Note: the PDK is modified. The flow below ran on ASAP7 with modified .lib files, in which the cells' delays, pin capacitances and power were randomly rescaled. The results are therefore not those of the original ASAP7. The other PDK files (.lef, .gds, wire RC) are unchanged.

### src/rtl/counter_time_arbiter.sv
// counter_time_arbiter
//
// One WIDTH-bit up-counter shared between N requesters. A round-robin
// arbiter hands the counter to one requester at a time. The counter runs
// from 0 up to that requester's latched length. The block then returns a
// one-cycle DONE to the same requester.
//
// Ports
//   CLK    : clock, every state update happens on its rising edge
//   RESET  : synchronous, active-high reset
//   REQ    : per-requester request level (N bits)
//   LEN    : per-requester terminal count, slice i = LEN[i*WIDTH +: WIDTH]
//   GNT    : one-hot grant, high while the requester owns the counter
//   DONE   : one-hot, one-cycle completion pulse
//   O      : current counter value
//   COUT   : high while counting and O is all ones
//   BUSY   : high while in COUNT or FIN
module counter_time_arbiter #(
    parameter int N     = 4,
    parameter int WIDTH = 4
) (
    input  logic               CLK,
    input  logic               RESET,
    input  logic [N-1:0]       REQ,
    input  logic [N*WIDTH-1:0] LEN,
    output logic [N-1:0]       GNT,
    output logic [N-1:0]       DONE,
    output logic [WIDTH-1:0]   O,
    output logic               COUT,
    output logic               BUSY
);

    localparam int IW = (N > 1) ? $clog2(N) : 1;
    localparam logic [N-1:0] ONE = 1;

    typedef enum logic [1:0] {IDLE, COUNT, FIN} state_t;

    state_t            state_reg,  state_next;
    logic [IW-1:0]     ptr_reg,    ptr_next;
    logic [IW-1:0]     winner_reg, winner_next;
    logic [WIDTH-1:0]  len_reg,    len_next;
    logic [WIDTH-1:0]  count_reg,  count_next;
    logic [N-1:0]      gnt_reg,    gnt_next;
    logic [N-1:0]      done_reg,   done_next;
    logic              busy_reg,   busy_next;

    logic [WIDTH-1:0]  len_slice [N];
    logic              arb_found;
    logic [IW-1:0]     arb_idx;
    logic [IW:0]       cand_wide;
    logic [IW-1:0]     cand;
    logic [IW-1:0]     winner_inc;

    generate
        for (genvar gi = 0; gi < N; gi++) begin : g_len
            assign len_slice[gi] = LEN[gi*WIDTH +: WIDTH];
        end
    endgenerate

    // Round-robin scan: first set REQ bit starting at the pointer, with wrap.
    always_comb begin
        arb_found = 1'b0;
        arb_idx   = '0;
        cand_wide = '0;
        cand      = '0;
        for (int k = 0; k < N; k++) begin
            cand_wide = {1'b0, ptr_reg} + (IW+1)'(k);
            if (cand_wide >= (IW+1)'(N)) begin
                cand_wide = cand_wide - (IW+1)'(N);
            end
            cand = cand_wide[IW-1:0];
            if (!arb_found && REQ[cand]) begin
                arb_found = 1'b1;
                arb_idx   = cand;
            end
        end
    end

    assign winner_inc = (winner_reg == IW'(N-1)) ? '0 : winner_reg + IW'(1);

    always_comb begin
        state_next  = state_reg;
        ptr_next    = ptr_reg;
        winner_next = winner_reg;
        len_next    = len_reg;
        count_next  = '0;
        gnt_next    = '0;
        done_next   = '0;
        case (state_reg)
            IDLE: begin
                if (arb_found) begin
                    state_next  = COUNT;
                    winner_next = arb_idx;
                    len_next    = len_slice[arb_idx];
                    gnt_next    = ONE << arb_idx;
                end
            end
            COUNT: begin
                // A dropped request aborts the interval and wins over completion.
                if (!REQ[winner_reg]) begin
                    state_next = IDLE;
                    ptr_next   = winner_inc;
                end else if (count_reg == len_reg) begin
                    state_next = FIN;
                    done_next  = ONE << winner_reg;
                end else begin
                    count_next = count_reg + WIDTH'(1);
                    gnt_next   = gnt_reg;
                end
            end
            FIN: begin
                state_next = IDLE;
                ptr_next   = winner_inc;
            end
            default: begin
                state_next = IDLE;
            end
        endcase
        busy_next = (state_next != IDLE);
    end

    always_ff @(posedge CLK) begin
        if (RESET) begin
            state_reg  <= IDLE;
            ptr_reg    <= '0;
            winner_reg <= '0;
            len_reg    <= '0;
            count_reg  <= '0;
            gnt_reg    <= '0;
            done_reg   <= '0;
            busy_reg   <= 1'b0;
        end else begin
            state_reg  <= state_next;
            ptr_reg    <= ptr_next;
            winner_reg <= winner_next;
            len_reg    <= len_next;
            count_reg  <= count_next;
            gnt_reg    <= gnt_next;
            done_reg   <= done_next;
            busy_reg   <= busy_next;
        end
    end

    assign GNT  = gnt_reg;
    assign DONE = done_reg;
    assign O    = count_reg;
    assign BUSY = busy_reg;
    assign COUT = (state_reg == COUNT) && (&count_reg);

endmodule

### config.mk
export PLATFORM = asap7
export DESIGN_NAME = counter_time_arbiter
export DESIGN_NICKNAME = d
export VERILOG_FILES = /design/src/rtl/counter_time_arbiter.sv
export SDC_FILE = /design/constraint.sdc
export NUM_CORES = 1
export LEC_CHECK = 0
export BC_NLDM_LIB_FILES = /design/modified/asap7sc7p5t_AO_RVT_FF_nldm_211120.lib /design/modified/asap7sc7p5t_INVBUF_RVT_FF_nldm_220122.lib /design/modified/asap7sc7p5t_OA_RVT_FF_nldm_211120.lib /design/modified/asap7sc7p5t_SIMPLE_RVT_FF_nldm_211120.lib /design/modified/asap7sc7p5t_SEQ_RVT_FF_nldm_220123.lib
export BUFFER_PORTS_ARGS = -buffer_cell BUFx3_ASAP7_75t_R
export CAP_MARGIN = 25
export CELL_PAD_IN_SITES_DETAIL_PLACEMENT = 0
export CELL_PAD_IN_SITES_GLOBAL_PLACEMENT = 1
export CORE_MARGIN = 2
export CORE_UTILIZATION = 46
export CORNER = BC
export CTS_BUF_LIST = BUFx2_ASAP7_75t_R
export DETAILED_ROUTE_END_ITERATION = 6
export GPL_TIMING_DRIVEN = 0
export PLACE_DENSITY_LB_ADDON = 0.1
export SYNTH_ARGS = -nofsm -noshare
export SYNTH_HDL_FRONTEND = slang
export SYNTH_SLANG_ARGS = --single-unit
### constraint.sdc
# times in ps, capacitances in fF
create_clock -name CLK -period 320 [get_ports CLK]
set_input_delay 0 -clock CLK [delete_from_list [all_inputs] [get_ports CLK]]
set_output_delay 0 -clock CLK [all_outputs]
set_load 1 [all_outputs]
### asap7_excerpts/config.mk
# From asap7/config.mk (excerpt)
# The design's config.mk overrides what is set with ?=.
export DONT_USE_CELLS          = *x1p*_ASAP7* *xp*_ASAP7*
export DONT_USE_CELLS          += SDF* ICG*
export IO_PLACER_H             ?= M4
export IO_PLACER_V             ?= M5
export PLACE_DENSITY ?= 0.60
export MIN_ROUTING_LAYER       ?= M2
export MIN_CLK_ROUTING_LAYER   ?= M4
export MAX_ROUTING_LAYER       ?= M7
### asap7_excerpts/tech.lef
# From asap7/lef/asap7_tech_1x_201209.lef (excerpt)
LAYER M2
  TYPE ROUTING ;
  DIRECTION HORIZONTAL ;
  WIDTH 0.018 ;
  PITCH 0.045 0.036 ;
END M2
LAYER M3
  TYPE ROUTING ;
  DIRECTION VERTICAL ;
  PITCH 0.036 ;
  WIDTH 0.018 ;
END M3
LAYER M4
  TYPE ROUTING ;
  DIRECTION HORIZONTAL ;
  PITCH 0.048 ;
  WIDTH 0.024 ;
END M4
LAYER M5
  TYPE ROUTING ;
  DIRECTION VERTICAL ;
  PITCH 0.048 ;
  WIDTH 0.024 ;
END M5
LAYER M6
  TYPE ROUTING ;
  DIRECTION HORIZONTAL ;
  PITCH 0.064 ;
  WIDTH 0.032 ;
END M6
LAYER M7
  TYPE ROUTING ;
  DIRECTION VERTICAL ;
  PITCH 0.064 ;
  WIDTH 0.032 ;
  TYPE ROUTING ;
  DIRECTION VERTICAL ;
END M7
# From asap7/lef/asap7sc7p5t_28_R_1x_220121a.lef (excerpt)
SITE asap7sc7p5t
  CLASS CORE ;
  SIZE 0.054 BY 0.270 ;
END asap7sc7p5t
### asap7_excerpts/setRC.tcl
# From asap7/setRC.tcl (excerpt)
# kohm/um and fF/um, for estimates until the routed wires are extracted.
set_layer_rc -layer M2 -resistance 4.62311E-02 -capacitance 1.84542E-01
set_layer_rc -layer M3 -resistance 3.63251E-02 -capacitance 1.53955E-01
set_layer_rc -layer M4 -resistance 2.03083E-02 -capacitance 1.89434E-01
set_layer_rc -layer M5 -resistance 1.93005E-02 -capacitance 1.71593E-01
set_layer_rc -layer M6 -resistance 1.18619E-02 -capacitance 1.76146E-01
set_layer_rc -layer M7 -resistance 1.25311E-02 -capacitance 1.47030E-01
set_wire_rc -signal -resistance 3.23151E-02 -capacitance 1.73323E-01
set_wire_rc -clock -resistance 5.13971E-02 -capacitance 1.44549E-01
### asap7_excerpts/modified/cells.lib
/* modified .lib: these are not the original PDK's values */
/* Excerpt of the modified library that the flow read. It holds, for a selection of cell families,
   the type with the most total area after synthesis of run 1. It also covers part of the worst
   setup path after layout of run 1. Delay tables are given for some arcs of that path, cut to the
   rows and columns near its slews and loads. Of an arc's conditions, only those that set its delay
   on the path are kept. Further tables are examples, with their first few index points only. Units
   and nominal conditions, the same in each file, are given once. Everything else is left out. */
/* /design/modified/asap7sc7p5t_AO_RVT_FF_nldm_211120.lib (modified) */
library (asap7sc7p5t_AO_RVT_FF_nldm_211120) {
  delay_model : table_lookup;
  capacitive_load_unit (1,ff);
  leakage_power_unit : "1pW";
  time_unit : "1ps";
  voltage_unit : "1V";
  nom_voltage : 0.77;
  lu_table_template (delay_template_7x7_x1) {
    variable_1 : input_net_transition;
    variable_2 : total_output_net_capacitance;
  }
  power_lut_template (power_template_7x7_x1) {
    variable_1 : input_transition_time;
    variable_2 : total_output_net_capacitance;
  }
  cell (AO21x1_ASAP7_75t_R) {
    area : 0.08748;
    leakage_power () {
      value : 30.3456;
    }
    pin (Y) {
      direction : output;
      function : "(A1 * A2) + (B)";
      timing () {
        related_pin : "B";
        timing_sense : positive_unate;
        timing_type : combinational;
        when : "(!A1 * A2)";
        cell_fall (delay_template_7x7_x1) {
          index_1 ("5, 10, 20");
          index_2 ("1.44, 2.88");
          values ( \
            "22.3196, 27.2497", \
            "23.771, 28.6866", \
            "26.5144, 31.4596" \
          );
        }
      }
      internal_power () {
        related_pin : "B";
        when : "(!A1 * !A2)";
        rise_power (power_template_7x7_x1) {
          index_1 ("5, 10, 20");
          index_2 ("0.72, 1.44");
          values ( \
            "0.0822116, 0.0860792", \
            "0.0782641, 0.0814466", \
            "0.0759528, 0.0788377" \
          );
        }
      }
    }
    pin (A1) {
      direction : input;
      capacitance : 0.551807;
    }
    pin (A2) {
      direction : input;
      capacitance : 0.564414;
    }
    pin (B) {
      direction : input;
      capacitance : 0.564672;
    }
  }
}
/* /design/modified/asap7sc7p5t_INVBUF_RVT_FF_nldm_220122.lib (modified) */
library (asap7sc7p5t_INVBUF_RVT_FF_nldm_211120) {
  lu_table_template (delay_template_7x7_x1) {
    variable_1 : input_net_transition;
    variable_2 : total_output_net_capacitance;
  }
  power_lut_template (power_template_7x7_x1) {
    variable_1 : input_transition_time;
    variable_2 : total_output_net_capacitance;
  }
  cell (BUFx12f_ASAP7_75t_R) {
    area : 0.26244;
    pin (Y) {
      direction : output;
      function : "A";
      timing () {
        related_pin : "A";
        timing_sense : positive_unate;
        timing_type : combinational;
        cell_fall (delay_template_7x7_x1) {
          index_1 ("5, 10");
          index_2 ("11.52, 23.04");
          values ( \
            "16.2387, 19.6197", \
            "18.0995, 21.5061" \
          );
        }
      }
    }
    pin (A) {
      direction : input;
      capacitance : 2.96599;
    }
  }
  cell (BUFx6f_ASAP7_75t_R) {
    area : 0.1458;
    leakage_power () {
      value : 195.697;
    }
    pin (Y) {
      direction : output;
      function : "A";
    }
    pin (A) {
      direction : input;
      capacitance : 1.5198;
    }
  }
  cell (INVx1_ASAP7_75t_R) {
    area : 0.04374;
    leakage_power () {
      value : 23.4837;
    }
    pin (Y) {
      direction : output;
      function : "!A";
      timing () {
        related_pin : "A";
        timing_sense : negative_unate;
        timing_type : combinational;
        cell_fall (delay_template_7x7_x1) {
          index_1 ("10, 20, 40");
          index_2 ("1.44, 2.88");
          values ( \
            "12.6987, 18.1915", \
            "16.2563, 22.9742", \
            "20.8267, 29.9109" \
          );
        }
      }
      internal_power () {
        related_pin : "A";
        rise_power (power_template_7x7_x1) {
          index_1 ("5, 10");
          index_2 ("0.72, 1.44");
          values ( \
            "0.146747, 0.151136", \
            "0.141292, 0.143934" \
          );
        }
      }
    }
    pin (A) {
      direction : input;
      capacitance : 0.69739;
    }
  }
}
/* /design/modified/asap7sc7p5t_OA_RVT_FF_nldm_211120.lib (modified) */
library (asap7sc7p5t_OA_RVT_FF_nldm_211120) {
  lu_table_template (delay_template_7x7_x1) {
    variable_1 : input_net_transition;
    variable_2 : total_output_net_capacitance;
  }
  cell (OA211x2_ASAP7_75t_R) {
    area : 0.11664;
    leakage_power () {
      value : 68.1194;
    }
    pin (Y) {
      direction : output;
      function : "(A1 * B * C) + (A2 * B * C)";
      timing () {
        related_pin : "C";
        timing_sense : positive_unate;
        timing_type : combinational;
        when : "(A1 * A2 * B)";
        cell_fall (delay_template_7x7_x1) {
          index_1 ("10, 20, 40");
          index_2 ("1.44, 2.88, 5.76");
          values ( \
            "24.6567, 27.1659, 31.1453", \
            "27.4781, 29.9916, 33.958", \
            "33.5796, 36.0947, 40.0498" \
          );
        }
      }
    }
    pin (A1) {
      direction : input;
      capacitance : 0.643988;
    }
    pin (A2) {
      direction : input;
      capacitance : 0.678799;
    }
    pin (B) {
      direction : input;
      capacitance : 0.52005;
    }
    pin (C) {
      direction : input;
      capacitance : 0.532241;
    }
  }
}
/* /design/modified/asap7sc7p5t_SIMPLE_RVT_FF_nldm_211120.lib (modified) */
library (asap7sc7p5t_SIMPLE_RVT_FF_nldm_250407) {
  lu_table_template (delay_template_7x7) {
    variable_1 : input_net_transition;
    variable_2 : total_output_net_capacitance;
  }
  cell (AND2x2_ASAP7_75t_R) {
    area : 0.08748;
    cell_leakage_power : 48.4364;
    leakage_power () {
      value : 48.4364;
    }
    pin (Y) {
      direction : output;
      function : "(A * B)";
      timing () {
        related_pin : "A";
        timing_sense : positive_unate;
        timing_type : combinational;
        cell_rise (delay_template_7x7) {
          index_1 ("5, 10");
          index_2 ("1.44, 2.88, 5.76");
          values ( \
            "15.2462, 17.8568, 22.3601", \
            "16.2638, 18.8719, 23.3693" \
          );
        }
      }
    }
    pin (A) {
      direction : input;
      capacitance : 0.51463;
    }
    pin (B) {
      direction : input;
      capacitance : 0.52508;
    }
  }
  cell (NAND2x1_ASAP7_75t_R) {
    area : 0.08748;
    cell_leakage_power : 44.5439;
    leakage_power () {
      value : 44.5439;
    }
    pin (Y) {
      direction : output;
      function : "(!A) + (!B)";
      timing () {
        related_pin : "A";
        timing_sense : negative_unate;
        timing_type : combinational;
        cell_rise (delay_template_7x7) {
          index_1 ("5, 10");
          index_2 ("0.72, 1.44, 2.88");
          values ( \
            "6.66925, 8.39119, 11.7384", \
            "8.07882, 9.81105, 13.181" \
          );
        }
      }
    }
    pin (A) {
      direction : input;
      capacitance : 0.927923;
    }
    pin (B) {
      direction : input;
      capacitance : 0.929273;
    }
  }
  cell (NOR2x2_ASAP7_75t_R) {
    area : 0.1458;
    cell_leakage_power : 66.9763;
    leakage_power () {
      value : 66.9763;
    }
    pin (Y) {
      direction : output;
      function : "(!A * !B)";
      timing () {
        related_pin : "A";
        timing_sense : negative_unate;
        timing_type : combinational;
        cell_rise (delay_template_7x7) {
          index_1 ("5, 10, 20");
          index_2 ("1.44, 2.88");
          values ( \
            "9.1518, 11.7356", \
            "10.7622, 13.4359", \
            "12.8417, 16.0399" \
          );
        }
      }
    }
    pin (A) {
      direction : input;
      capacitance : 1.85531;
    }
    pin (B) {
      direction : input;
      capacitance : 1.95939;
    }
  }
  cell (OR4x1_ASAP7_75t_R) {
    area : 0.10206;
    cell_leakage_power : 51.2176;
    leakage_power () {
      value : 51.2176;
    }
    pin (Y) {
      direction : output;
      function : "(A) + (B) + (C) + (D)";
    }
    pin (A) {
      direction : input;
      capacitance : 0.729192;
    }
    pin (B) {
      direction : input;
      capacitance : 0.681146;
    }
    pin (C) {
      direction : input;
      capacitance : 0.679691;
    }
    pin (D) {
      direction : input;
      capacitance : 0.699792;
    }
  }
  cell (OR4x2_ASAP7_75t_R) {
    area : 0.11664;
    pin (Y) {
      direction : output;
      function : "(A) + (B) + (C) + (D)";
      timing () {
        related_pin : "D";
        timing_sense : positive_unate;
        timing_type : combinational;
        cell_fall (delay_template_7x7) {
          index_1 ("10, 20");
          index_2 ("1.44, 2.88, 5.76, 11.52");
          values ( \
            "33.3838, 36.7599, 42.1573, 51.0016", \
            "34.8943, 38.2687, 43.6699, 52.5209" \
          );
        }
      }
    }
    pin (A) {
      direction : input;
      capacitance : 0.729218;
    }
    pin (B) {
      direction : input;
      capacitance : 0.681507;
    }
    pin (C) {
      direction : input;
      capacitance : 0.678968;
    }
    pin (D) {
      direction : input;
      capacitance : 0.698984;
    }
  }
  cell (XNOR2x2_ASAP7_75t_R) {
    area : 0.16038;
    cell_leakage_power : 123.492;
    leakage_power () {
      value : 123.492;
    }
    pin (Y) {
      direction : output;
      function : "(A * B) + (!A * !B)";
      timing () {
        related_pin : "A";
        timing_sense : non_unate;
        timing_type : combinational;
        cell_rise (delay_template_7x7) {
          index_1 ("5, 10, 20");
          index_2 ("1.44, 2.88");
          values ( \
            "27.7853, 30.8236", \
            "29.3335, 32.3791", \
            "32.0433, 35.085" \
          );
        }
      }
    }
    pin (A) {
      direction : input;
      capacitance : 1.3528;
    }
    pin (B) {
      direction : input;
      capacitance : 1.26792;
    }
  }
}
/* /design/modified/asap7sc7p5t_SEQ_RVT_FF_nldm_220123.lib (modified) */
library (asap7sc7p5t_SEQ_RVT_FF_nldm_220123) {
  lu_table_template (delay_template_7x7) {
    variable_1 : input_net_transition;
    variable_2 : total_output_net_capacitance;
  }
  power_lut_template (passive_power_template_7x1) {
    variable_1 : input_transition_time;
  }
  cell (DFFHQNx1_ASAP7_75t_R) {
    area : 0.2916;
    leakage_power () {
      value : 87.4048;
    }
    pin (QN) {
      direction : output;
      function : "IQN";
      timing () {
        related_pin : "CLK";
        timing_sense : non_unate;
        timing_type : rising_edge;
        cell_rise (delay_template_7x7) {
          index_1 ("20, 40");
          index_2 ("1.44, 2.88, 5.76");
          values ( \
            "36.6902, 41.5369, 49.652", \
            "39.9938, 44.8388, 52.953" \
          );
        }
      }
    }
    pin (CLK) {
      direction : input;
      capacitance : 0.448929;
      internal_power () {
        when : "(!D * !QN)";
        fall_power (passive_power_template_7x1) {
          index_1 ("5, 10");
          values ( \
            "0.788333, 0.78197" \
          );
        }
      }
    }
    pin (D) {
      direction : input;
      capacitance : 0.534361;
    }
    ff (IQN,IQNN) {
      clocked_on : "CLK";
      next_state : "!D";
    }
  }
}
The following results are with the modified .lib, not the original.
Yosys cells after proc, flatten, opt, wreduce, memory -nomap -nowiden
Index checks and enable logic that the tools add are counted.
{"block": "word_totals", "word_cells": 90, "output_inout_bits": 14, "ff_bits": 23, "inputBits": 22}
{"block": "op_classes", "reduce_logical": 15, "n_shift": 2, "addsub": 9, "n_mux": 36, "order_cmp": 10, "n_bitwise": 4, "eq_ne": 6}
{"cell": "$mux W2", "count": 13}
{"cell": "$mux W4", "count": 5}
{"cell": "$lt A2 B3 Y1 const B", "count": 5}
{"cell": "$ge A3 B3 Y1 const B", "count": 4}
{"cell": "$bmux W1 S2", "count": 5}
{"cell": "$mux W1", "count": 9}
{"cell": "$bmux W4 S2", "count": 1}
{"cell": "$pmux W2 S2", "count": 2}
{"cell": "$pmux W4 S2", "count": 1}
{"cell": "$reduce_or A4 Y1", "count": 2}
{"cell": "$shl A1 B2 Y4 const A", "count": 2}
{"cell": "$sub A2 B1 Y2 const B", "count": 4}
{"cell": "$add A2 B2 Y3 const B", "count": 2}
{"cell": "$add A4 B1 Y4 const B", "count": 1}
{"cell": "$eq A2 B2 Y1 const B", "count": 2}
{"cell": "$eq A4 B4 Y1", "count": 1}
{"cell": "$logic_and A1 B1 Y1", "count": 4}
{"cell": "$reduce_and A2 Y1", "count": 2}
{"cell": "$reduce_and A4 Y1", "count": 1}
{"cell": "$reduce_bool A2 Y1", "count": 2}
{"cell": "$add A2 B1 Y3 const B", "count": 1}
{"cell": "$ge A2 B3 Y1 const B", "count": 1}
{"cell": "$logic_not A1 Y1", "count": 3}
{"cell": "$ne A3 B3 Y1 const B", "count": 1}
{"cell": "6 further kinds", "count": 8}

Depth between registers and ports, before layout
Gate-level depths: netlist of run 1.
{"block": "logic_depth", "ltp_word": 18, "mapped_depth": 8, "mapped_depth_nobuf": 6}

Worst setup path before layout of run 1
OpenSTA, ideal clock, no wires.
{"block": "synth_timing", "path_kind": "reg-to-reg", "startpoint": "register winner_reg[1]", "endpoint": "register count_reg[2] (netlist: O[2])", "setup_time_ps": 13.7, "path_stages_with_launch": 8, "path_slack_ps": 102.9, "path_buffers": 1, "t_arrival_ps": 203.5, "t_required_ps": 306.3, "path_cell_list": "DFFHQNx1 INVx1 OA211x2 AO21x1 OR4x2 OR2x6 BUFx12f NOR2x2"}
{"block": "synth_via", "elab_chain_cells": 4}
{"item": "start: declaration", "line_no": "40", "text": "logic [IW-1:0] winner_reg, winner_next;"}
{"item": "start signal: assignment", "line_no": "135", "text": "winner_reg <= winner_next;"}
{"item": "$bmux W1 S2", "line_no": "100", "text": "if (!REQ[winner_reg]) begin"}
{"item": "$mux W1 (not written as such)", "line_no": "100"}
{"item": "$not A1 Y1 (no line)"}
{"item": "$reduce_or A4 Y1 (no line)"}
{"item": "end signal: assignment", "line_no": "137", "text": "count_reg <= count_next;"}
{"item": "end: declaration", "line_no": "42", "text": "logic [WIDTH-1:0] count_reg, count_next;"}
No other way between the ends. The select of a mux whose other input is x is not followed.
A chain may end at the register's enable or synchronous reset.

Final worst setup path of run 1
{"block": "layout_timing", "startpoint": "register winner_reg[1]", "endpoint": "register gnt_reg[2] (netlist: GNT[2])"}
{"block": "layout_via", "elab_chain_cells": 4, "elab_cells_between_ends": 5, "classes_between": "1 x eq/ne; 4 x mux"}
{"item": "$bmux W1 S2 (*)", "line_no": "100"}
{"item": "$mux W1 (not written as such) (*)", "line_no": "100"}
{"item": "$mux W4", "line_no": "100"}
{"item": "$pmux W4 S2", "line_no": "89", "text": "case (state_reg)"}
{"item": "end signal: assignment", "line_no": "138", "text": "gnt_reg <= gnt_next;"}
{"item": "end: declaration", "line_no": "43", "text": "logic [N-1:0] gnt_reg, gnt_next;"}
Mark *: on every way between the ends. The rest lies on a longest branch, timed or not. The select of a mux whose other input is x is not followed.

Use of the excerpt's cells after synthesis of run 1
{"cell": "DFFHQNx1", "count": 23, "area_um2": 6.707}
{"cell": "INVx1", "count": 26, "area_um2": 1.137}
{"cell": "AO21x1", "count": 11, "area_um2": 0.962}
{"cell": "XNOR2x2", "count": 6, "area_um2": 0.962}
{"cell": "AND2x2", "count": 10, "area_um2": 0.875}
{"cell": "NAND2x1", "count": 10, "area_um2": 0.875}
{"cell": "OA211x2", "count": 7, "area_um2": 0.816}
{"cell": "NOR2x2", "count": 5, "area_um2": 0.729}
{"cell": "OR4x1", "count": 5, "area_um2": 0.510}
{"cell": "BUFx6f", "count": 2, "area_um2": 0.292}
{"cell": "BUFx12f", "count": 1, "area_um2": 0.262}
{"cell": "OR4x2", "count": 1, "area_um2": 0.117}
{"cell": "types not in the excerpt (18)", "count": 38, "area_um2": 4.359}
{"cell": "all cells", "count": 145, "area_um2": 18.604}

Worst setup path after layout of run 1, arc by arc
Loads are pin plus wire capacitance. Wire resistance can move a delay away from a plain table lookup.
{"block": "layout_path_start", "path_kind": "reg-to-reg", "launch_clk_at_ps": 39.7}
{"cell": "DFFHQNx1", "pins": "CLK to QN", "edges": "rise to rise", "wire_delay_in_ps": 0.0, "input_slew_ps": 28.3, "fanout": 6, "output_load_fF": 5.36, "arc_delay_ps": 49.7}
{"cell": "INVx1", "pins": "A to Y", "edges": "rise to fall", "wire_delay_in_ps": 0.5, "input_slew_ps": 36.5, "fanout": 3, "output_load_fF": 2.19, "arc_delay_ps": 24.4}
{"cell": "OA211x2", "pins": "C to Y", "edges": "fall to fall", "wire_delay_in_ps": 0.1, "input_slew_ps": 31.3, "fanout": 1, "output_load_fF": 0.60, "arc_delay_ps": 29.5}
{"cell": "AO21x1", "pins": "B to Y", "edges": "fall to fall", "wire_delay_in_ps": 0.0, "input_slew_ps": 7.9, "fanout": 2, "output_load_fF": 2.14, "arc_delay_ps": 25.4}
{"cell": "OR4x2", "pins": "D to Y", "edges": "fall to fall", "wire_delay_in_ps": 0.3, "input_slew_ps": 19.3, "fanout": 3, "output_load_fF": 4.39, "arc_delay_ps": 40.8}
{"cell": "OR2x6", "pins": "B to Y", "edges": "fall to fall", "wire_delay_in_ps": 0.5, "input_slew_ps": 21.6, "fanout": 1, "output_load_fF": 3.00, "arc_delay_ps": 22.9}
{"cell": "BUFx12f", "pins": "A to Y", "edges": "fall to fall", "wire_delay_in_ps": 0.2, "input_slew_ps": 8.5, "fanout": 9, "output_load_fF": 16.49, "arc_delay_ps": 17.6}
{"cell": "OAI22x1", "pins": "A2 to Y", "edges": "fall to rise", "wire_delay_in_ps": 3.8, "input_slew_ps": 18.9, "fanout": 1, "output_load_fF": 0.74, "arc_delay_ps": 9.4}
{"block": "layout_path_end", "t_arrival_ps": 264.9, "t_required_ps": 350.9, "path_slack_ps": 86.0}

The following results are with the modified .lib, not the original.
==> results by group, run 1 <==
STA
  • Max-slew violations: 0
  • Max frequency: 4270 MHz
  • Max transition margin: 0.862
  • Slew @ Worst Pin: 44.1 ps
  • Fin Setup TNS: 0 ps
  • Tmin final: 234 ps
  • RSZ-0062 raised after global routing: no
  • Final Skew: 3.22 ps
  • Final Hold Viols: 0
  • Final Cycle Share: 0.731
  • Setup violations, final: 0

Worst setup path
  • Max stage delay on crit path: 50 ps
  • CP top delay family: compound AO/OA/AOI/OAI gates
  • CP required: 351 ps
  • CP Launch Type: flop
  • Crit Path Max Fanout: 9
  • Setup Crit Path Kind: reg2reg
  • Reg2reg path depth: 7
  • CP Capture Type: flop
  • Worst path slowest cell: DFFHQNx1
  • Critical path arrival: 265 ps
  • Cells along the critical path: INVx1 > OA211x2 > AO21x1 > OR4x2 > OR2x6 > BUFx12f > OAI22x1
  • Crit path launch: winner_reg[1]$_SDFFE_PP0P_
  • RR Startpoint: winner_reg[1]$_SDFFE_PP0P_
  • WP buf/inv: 2
  • Critical path depth: 7

Drt
  • Routed wire length per instance: 1.50 um
  • Router iterations before antenna repair: 4
  • DR DRC count: 0
  • Remaining antenna violation count: 0
  • Starting DRT DRC Count: 26
  • Vias per Instance: 5.66
  • Post-Route WL: 347 um
  • Via count: 1308

Synthesis
  • Mean Syn Cell Area: 0.128 um2
  • Top-count cell post-synth: INVx1
  • Cell Area, Synth: 18.6 um2
  • Main area contributors after synthesis: DFFHQNx1 (36%), INVx1 (6.1%), AO21x1 (5.2%), XNOR2x2 (5.2%), AND2x2 (4.7%)
  • Most used DFF post-synth: DFFHQNx1
  • Syn. warnings: 1
  • Post-synthesis net count: between 150 and 200
  • Yosys top cell area share: 0.361
  • Synthesized flop and latch total: 23
  • Post-synthesis cell count: between 100 and 150
  • Unique masters post-synth: 30
  • Area leader, netlist: DFFHQNx1
  • Sequential-to-total area share from yosys stat: 0.361
  • Most frequent cells after synthesis: INVx1 (26), DFFHQNx1 (23), AO21x1 (11)
  • Post-synthesis async set-or-reset flop share: 0

Floorplanning
  • Starting Density: 0.500
  • Core Footprint: 37.2 um2
  • Die height: 10.4 um
  • Width of the chip: 10.4 um
  • Area of the die: 107 um2
  • Rows: 22
  • # IOs: 36

Global routing
  • First-pass GRT wire length: ~560 um
  • GR Util M3: 0.0664
  • GRT M4 Usage: 0.0203
  • Top Usage Layer GRT: M2
  • GRT M2 Usage: 0.0840
  • Total GRT Usage: 0.0393
  • Number of global-route vias before repair: 1209
  • Largest net degree at the start of global routing: 13
  • Grt ovf: 0

Clock network
  • Setup bufs post-CTS: 0
  • CTS Buf Count: 3
  • Clock Latency Late Sink: 40 ps
  • Maximum root-to-sink buffer count: 2
  • Root Buffer: BUFx2
  • CTS clock-pin slew for the worst setup and hold paths: 28 ps
  • H-Tree Depth: 1
  • CTS Sinks: 23
  • CTS tree: done

Hold path
  • Hold path start: LEN[9]
  • Worst Hold Class: in2reg
  • Hold Crit Depth: 3

Power
  • Final Power: 0.503 mW
  • Peak supply drop: 5420 uV
  • Leakage power: 9.83 nW
  • Pwr Density: 21500 mW/mm2

Place
  • Dpl cells: 223
  • PortBufs: 34
  • Hpwl dp: 302 um
  • Final GP Congestion: about 0.5

Finish
  • Final Non-Filler Cells: 231
  • Fin nets: 210
  • Layout fillers: 222
  • Ratio of cells with drive above 1 in the final layout: 0.460
  • ANT cells: 0
  • Multi-input gate area: 10.0 um2
  • Syn-to-layout area delta: 26.0%
  • FF+latch area: around 6.7 um2

Flow run
  • Max_cap viols: 0

Outcome
  • Outcome: completed
==> where the power goes <==
group | internal (mW) | switching (mW) | total, mW
clock | 0.0122 | 0.0287 | 0.0409
combinational | 0.124 | 0.126 | 0.250
sequential | 0.179 | 0.0328 | 0.212
==> area by class of cell <==
cell class / count / share of cell area
flip-flops and latches: 23 / 0.286
repair buffers: 38 / 0.139
multi-input cells: 90 / 0.427
inverters: 27 / 0.0510
clock buffers: 4 / 0.0124
well taps: 44 / 0.0547
plain buffers: 5 / 0.0299
==> layer usage <==
| layer | wire [um] | share of wire |
|---|---|---|
| M2 | 145 | 0.42 |
| M3 | 143 | 0.41 |
| M4 | 36 | 0.10 |
| M5 | 21 | 0.061 |
| M6 | 0 | 0 |
| M7 | 0 | 0 |
==> cell usage in the layout (no fill, tap or decap), types with 4 or more instances in the layout <==
master	instances
BUFx3	34
INVx1	26
AND3x1	7
DFFHQNx1	23
NAND2x1	10
OA211x2	7
AO21x1	11
OAI22x1	4
BUFx2	10
NOR2x1	5
NOR2x2	5
AND2x2	10
XNOR2x2	6
OR4x1	5
==> final timing paths <==
check / endpoint / slack, ps
setup / recovery: GNT[2]$_SDFFE_PP0P_ / 86
hold / removal: len_reg[1]$_SDFFE_PP0P_ / 2
setup reg to reg: GNT[2]$_SDFFE_PP0P_ / 86
hold reg to reg: GNT[1]$_SDFFE_PP0P_ / 32
==> tightest hold or removal path: stages <==
cell	delay [ps]
BUFx3	11
AO21x1	18
AO222x2	24
==> stage by stage <==
stage / utilization / worst slack (ps) / hold slack (ps) / instance area [um2]
after floorplan: - / 103 / 20.5 / 18.6
after global placement: 0.614 / 92.1 / 31.1 / 22.9
after detailed placement: 0.614 / 90.2 / 31.3 / 22.9
after CTS: 0.630 / 89.3 / 0.610 / 23.4
after global routing: 0.630 / 78.3 / 0.828 / 23.4
final: 0.630 / 86.0 / 1.66 / 23.4
==> timing repair <==
action / CTS / global route
resized for setup: 0 / 0
hold buffers: 4 / 0
hold endpoints to repair: 6 / 0
setup endpoints to repair: 0 / 0
==> logic make-up after synthesis <==
family,Yosys count,synth area share
buffers and inverters,32,0.102
AO/OA/AOI/OAI,31,0.198
flip-flops,23,0.361
XOR/XNOR,7,0.0603
AND/OR/NAND/NOR,52,0.279
(Power assumes the default switching activity.)
==> run 2: changes to the inputs <==
- CORE_UTILIZATION: 46 -> 39
- clock period: 320 -> 210 ps (I/O delays scaled with it)
The following results are with the modified .lib, not the original.
==> run 2 against run 1 <==
Effect of this change:
- flip-flop and latch count is the same
- largest cell class unchanged
- global-route usage is 0.054 points lower
- die area rose by 11%
- design area is 1.6% higher
==> results by group, run 2 (synthesized netlist as in run 1, its figures left out) <==
Clock network
  • CTS clock-pin slew for the worst setup and hold paths: 30 ps (+2 ps)
  • CTS Sinks: 23 (unchanged)
  • Maximum root-to-sink buffer count: 2 (unchanged)
  • CTS tree: done
  • Root Buffer: BUFx2
  • CTS Buf Count: 3 (unchanged)
  • Clock Latency Late Sink: 41 ps (about the same)
  • H-Tree Depth: 1 (unchanged)

Worst setup path
  • Cells along the critical path: INVx2 > OA211x2 > AO21x1 > OR4x2 > BUFx6f > NOR2x2 > AND3x1
  • CP Capture Type: flop
  • CP required: 245 ps (-106 ps)
  • Max stage delay on crit path: 42 ps (-8 ps)
  • Critical path arrival: 236 ps (-29 ps)
  • Crit Path Max Fanout: 5 (-4)
  • Setup Crit Path Kind: reg2reg
  • Worst path slowest cell: DFFHQNx2
  • CP top delay family: simple AND/OR/NAND/NOR gates
  • WP buf/inv: 2 (unchanged)
  • CP Launch Type: flop

Place
  • PortBufs: 34 (unchanged)
  • Hpwl dp: 305 um (+0.96%)
  • Placed Area: 23.0 um2 (+0.57%)
  • Place WS: -10.1 ps (-100 ps)
  • Final GP Congestion: 0.502 (+2.0%)

Power
  • Combinational Power Share: 0.499 (+0.002)
  • Switching Share: 0.374 (+0.000916)
  • Internal Power: 0.484 mW (+54%)
  • Final Power: 0.774 mW (+54%)
  • Part of the power in the clock network: 0.082 (about the same)
  • Seq pwr share: 0.419 (-0.002)
  • Peak supply drop: 5030 uV (-7.3%)
  • Sw power: 0.290 mW (+54%)
  • Leakage power: 9.82 nW (-0.15%)
  • Pwr Density: 32500 mW/mm2 (+51%)

STA
  • Final setup margin: 9.47 ps (-76.5 ps)
  • Final Cycle Share: 0.955 (+0.224)
  • Final Skew: 3.79 ps (+0.569 ps)
  • Setup violations, final: 0 (unchanged)
  • Slew @ Worst Pin: 44.3 ps (+0.267 ps)
  • RSZ-0062 raised after global routing: no
  • Max-slew violations: 0 (unchanged)
  • Max transition margin: 0.862 (about the same)
  • Final Hold Viols: 0 (unchanged)
  • Max frequency: 4990 MHz (+17%)
  • Tmin final: 201 ps (-33.5 ps)
  • WHS: 2.90 ps (+1.23 ps)

Floorplanning
  • Starting Density: 0.422 (-0.0780)
  • Core Footprint: 44.1 um2 (+18%)
  • Die height: 10.9 um (+5.3%)
  • Rows: 24 (+9.1%)
  • Area of the die: 119 um2 (+11%)
  • Width of the chip: 10.9 um (+5.3%)
  • # IOs: 36 (unchanged)

Drt
  • WL M3: 149 um (+4.2%)
  • Router iterations before antenna repair: 2 (-2)
  • Starting DRT DRC Count: 38 (+46%)
  • Post-Route WL: 364 um (+4.9%)
  • DR DRC count: 0 (unchanged)
  • Max Used Layer: M5
  • Via count: 1320 (+0.92%)
  • Vias per Instance: 5.50 (-2.9%)
  • M2 wire length: 157 um (+8.3%)
  • Routed wire length per instance: 1.52 um (+0.97%)
  • M4 routed WL: 43 um (+19%)
  • Remaining antenna violation count: 0 (unchanged)

Finish
  • Design area: 23.8 um2 (+1.6%)
  • Most common cell after layout, fill and taps aside: BUFx3
  • Fin nets: 215 (+2.4%)
  • Most frequent cells in the layout: BUFx3 (37), INVx1 (25), DFFHQNx1 (21), BUFx2 (13), AO21x1 (11)
  • ANT cells: 0 (unchanged)
  • Fin util: 0.540 (-0.0898)
  • Ratio of cells with drive above 1 in the final layout: 0.490 (+0.0297)
  • Syn-to-layout area delta: 28.1%

Flow run
  • Max_cap viols: 0 (unchanged)

Global routing
  • First-pass GRT wire length: 614 um (+9.6%)
  • Number of global-route vias before repair: 1300 (+7.5%)
  • Grt ovf: 0 (unchanged)
  • Total GRT Usage: 0.0388 (-0.000537)
  • Largest net degree at the start of global routing: 13 (unchanged)

Hold path
  • Worst Hold Class: in2reg

Outcome
  • Outcome: completed
## run 2: what timing repair did
action | CTS | global route
pin swaps | 1 | 3
hold buffers | 4 | 3
gates resized for setup | 1 | 1
endpoints found under the setup margin | 9 | 13
setup buffers | 3 | 1
endpoints found under the hold margin | 6 | 3
## run 2: worst register-to-register path, stage delays in order (launching register included)
cell and delay, ps:
DFFHQNx2 42, INVx2 13, OA211x2 25, AO21x1 25, OR4x2 40, BUFx6f 19
NOR2x2 12, AND3x1 20
## run 2: metrics by stage
step	TNS (ps)	cells
floorplan	0	145
global placement	-73.7	227
detailed placement	-76.4	227
CTS	0	238
global route	0	240
finish	0	240
## run 2: layout make-up
type,instances,area [um2]
buffer,3,0.292
clock buffer,4,0.292
multi-input combinational,90,10.0
timing repair buffer,45,3.89
tap,48,1.40
sequential,23,6.74
fill,238,20.3
inverter,27,1.21
## run 2: path summary, 6_finish.rpt
kind,startpoint,to,slack [ps],depth (start not counted)
hold reg to reg,GNT[0]$_SDFFE_PP0P_,GNT[0]$_SDFFE_PP0P_,33,1
setup / recovery,winner_reg[1]$_SDFFE_PP0P_,DONE[0]$_SDFF_PP0_,9,7
hold / removal,LEN[5],len_reg[1]$_SDFFE_PP0P_,3,3
setup reg to reg,winner_reg[1]$_SDFFE_PP0P_,DONE[0]$_SDFF_PP0_,9,7
## run 2: metal layers
layer  GRT usage  up-vias
M5        0.0167        0
M6             0        0
M4        0.0236       13
M2        0.0855      675
M3        0.0649       55
M7             0        -
M1             -      577
## run 2: power by group through the flow
stage / clock [mW] / combinational, mW / sequential, mW
floorplan: 0 / 0.326 / 0.325
global placement: 0 / 0.378 / 0.331
detailed placement: 0 / 0.381 / 0.332
CTS: 0.0645 / 0.402 / 0.321
global route: 0.0699 / 0.408 / 0.330
finish: 0.0634 / 0.386 / 0.325
==> run 3: changes to the inputs <==
--- a/config.mk
+++ b/config.mk
@@ -21,2 +21,3 @@
 export SYNTH_HDL_FRONTEND = slang
 export SYNTH_SLANG_ARGS = --single-unit
+export TNS_END_PERCENT = 1
==> constraint.sdc (replaced) <==
# times in ps, capacitances in fF
create_clock -name CLK -period 210 [get_ports CLK]
set_input_delay 21 -clock CLK [delete_from_list [all_inputs] [get_ports CLK]]
set_output_delay 21 -clock CLK [all_outputs]
set_load 1 [all_outputs]
The following results are with the modified .lib, not the original.
==> run 3 against run 2 <==
Effect of this change:
- register-to-register slack about the same
- clock skew down 0.078 ps
- fmax down 0.20%
- wire length down 1.4%
- final cell count down 2.9%
- non-clock buffer count down 7
- clock power about the same
- utilization down 1.2 points
- global-route usage about the same
- critical path type unchanged
- largest cell class unchanged
- highest routed layer unchanged
==> results by group, run 3 (synthesized netlist as in run 1, its figures left out) <==
Place
  • Hpwl dp: 305 um (unchanged)
  • Dpl cells: 227 (unchanged)
  • PortBufs: 34 (unchanged)
  • Place WS: -10.1 ps (unchanged)
  • Final GP Congestion: 0.502 (unchanged)
  • Placed Area: 23.0 um2 (unchanged)

Flow run
  • Max_cap viols: 0 (unchanged)

Power
  • Pwr Density: 33000 mW/mm2 (+1.6%)
  • Peak supply drop: 5010 uV (-0.28%)
  • Leakage power: 9.58 nW (-2.4%)
  • Final Power: 0.770 mW (-0.58%)

Drt
  • Router iterations before antenna repair: 2 (unchanged)
  • DR DRC count: 0 (unchanged)
  • Post-Route WL: 359 um (-1.4%)
  • Via count: 1279 (-3.1%)
  • Vias per Instance: 5.49 (-0.20%)
  • Remaining antenna violation count: 0 (unchanged)
  • Starting DRT DRC Count: 30 (-21%)
  • Routed wire length per instance: 1.54 um (+1.6%)

STA
  • Max-slew violations: 0 (unchanged)
  • Tmin final: 201 ps (+0.402 ps)
  • Max frequency: 4980 MHz (-0.20%)
  • Fin Setup TNS: 0 ps (unchanged)
  • Final Cycle Share: 0.957 (+0.00191)
  • Slew @ Worst Pin: 44.4 ps (+0.100 ps)
  • Setup violations, final: 0 (unchanged)
  • WHS: 13.5 ps (+10.6 ps)
  • Max transition margin: 0.861 (about the same)
  • RSZ-0062 raised after global routing: no
  • Final Hold Viols: 0 (unchanged)
  • Final Skew: 3.71 ps (-0.0777 ps)
  • Final setup margin: 9.07 ps (-0.402 ps)

Clock network
  • CTS Sinks: 23 (unchanged)
  • Maximum root-to-sink buffer count: 2 (unchanged)
  • CTS tree: done
  • H-Tree Depth: 1 (unchanged)
  • CTS Buf Count: 3 (unchanged)
  • Clock Latency Late Sink: 41 ps (about the same)
  • CTS clock-pin slew for the worst setup and hold paths: 28 ps (-2 ps)
  • Root Buffer: BUFx2
  • Hold_buf cts: 0 (-4)

Worst setup path
  • Crit Path Max Fanout: 5 (unchanged)
  • Setup Crit Path Kind: reg2reg
  • CP required: 245 ps (about the same)
  • CP Launch Type: flop
  • CP Capture Type: flop
  • Critical path arrival: 236 ps (about the same)

Outcome
  • Outcome: completed

Finish
  • Most common cell after layout, fill and taps aside: BUFx3
  • Ratio of cells with drive above 1 in the final layout: 0.470 (-0.0193)
  • Design area: 23.3 um2 (-2.1%)
  • Syn-to-layout area delta: 25.3%
  • Most frequent cells in the layout: BUFx3 (37), INVx1 (25), DFFHQNx1 (21), AO21x1 (11)
  • ANT cells: 0 (unchanged)
  • Fin nets: 208 (-3.3%)
  • Fin util: 0.529 (-0.0116)
  • Final Non-Filler Cells: 233 (-2.9%)

Floorplanning
  • Die height: 10.9 um (unchanged)
  • Area of the die: 119 um2 (unchanged)
  • Rows: 24 (unchanged)
  • Width of the chip: 10.9 um (unchanged)
  • # IOs: 36 (unchanged)
  • Core Footprint: 44.1 um2 (unchanged)
  • Starting Density: 0.422 (unchanged)

Global routing
  • Largest net degree at the start of global routing: 13 (unchanged)
  • Grt ovf: 0 (unchanged)
  • First-pass GRT wire length: 608 um (-0.98%)
  • Total GRT Usage: 0.0386 (-0.000173)
  • Number of global-route vias before repair: 1280 (-1.5%)

Hold path
  • Worst Hold Class: in2reg
## run 3: final timing paths
path                                                 start                      end  slack, ps  cells past startpoint
worst max-delay path            winner_reg[1]$_SDFFE_PP0P_       DONE[2]$_SDFF_PP0_          9                      7
worst min-delay path                                 RESET  state_reg[0]$_SDFF_PP0_         14                      3
worst max register to register  winner_reg[1]$_SDFFE_PP0P_       DONE[2]$_SDFF_PP0_          9                      7
worst min register to register         GNT[1]$_SDFFE_PP0P_      GNT[1]$_SDFFE_PP0P_         33                      1
## run 3: layout make-up
class | instances | area (um2)
inverter | 27 | 1.21
fill | 245 | 20.8
multi-input combinational | 90 | 10.0
clock buffer | 4 | 0.292
timing repair buffer | 38 | 3.38
tap | 48 | 1.40
sequential | 23 | 6.74
buffer | 3 | 0.292
## run 3: layer usage
layer	GRT usage	wire length, um	share of wire
M7	0	0	0
M6	0	0	0
M5	0.0170	14	0.039
M4	0.0252	43	0.12
M3	0.0637	146	0.41
M2	0.0843	155	0.43
## run 3: report_power, final
part	internal (mW)	leakage, nW	switching, mW
combinational	0.187	7.23	0.195
clock	0.0186	0.130	0.0448
sequential	0.275	2.22	0.0492
total	0.481	9.58	0.289
## run 3: timing repair
item,4_1_cts,5_1_grt
endpoints found under the setup margin,9,13
gates resized for setup,1,1
pin swaps,1,3
setup buffers,3,1
## run 3: worst max-delay path, cell delays in order, from the launching register on
cell      delay [ps]
DFFHQNx2          42
INVx2             13
OA211x2           25
AO21x1            25
OR4x2             40
BUFx6f            19
NOR2x2            12
AND3x1            20
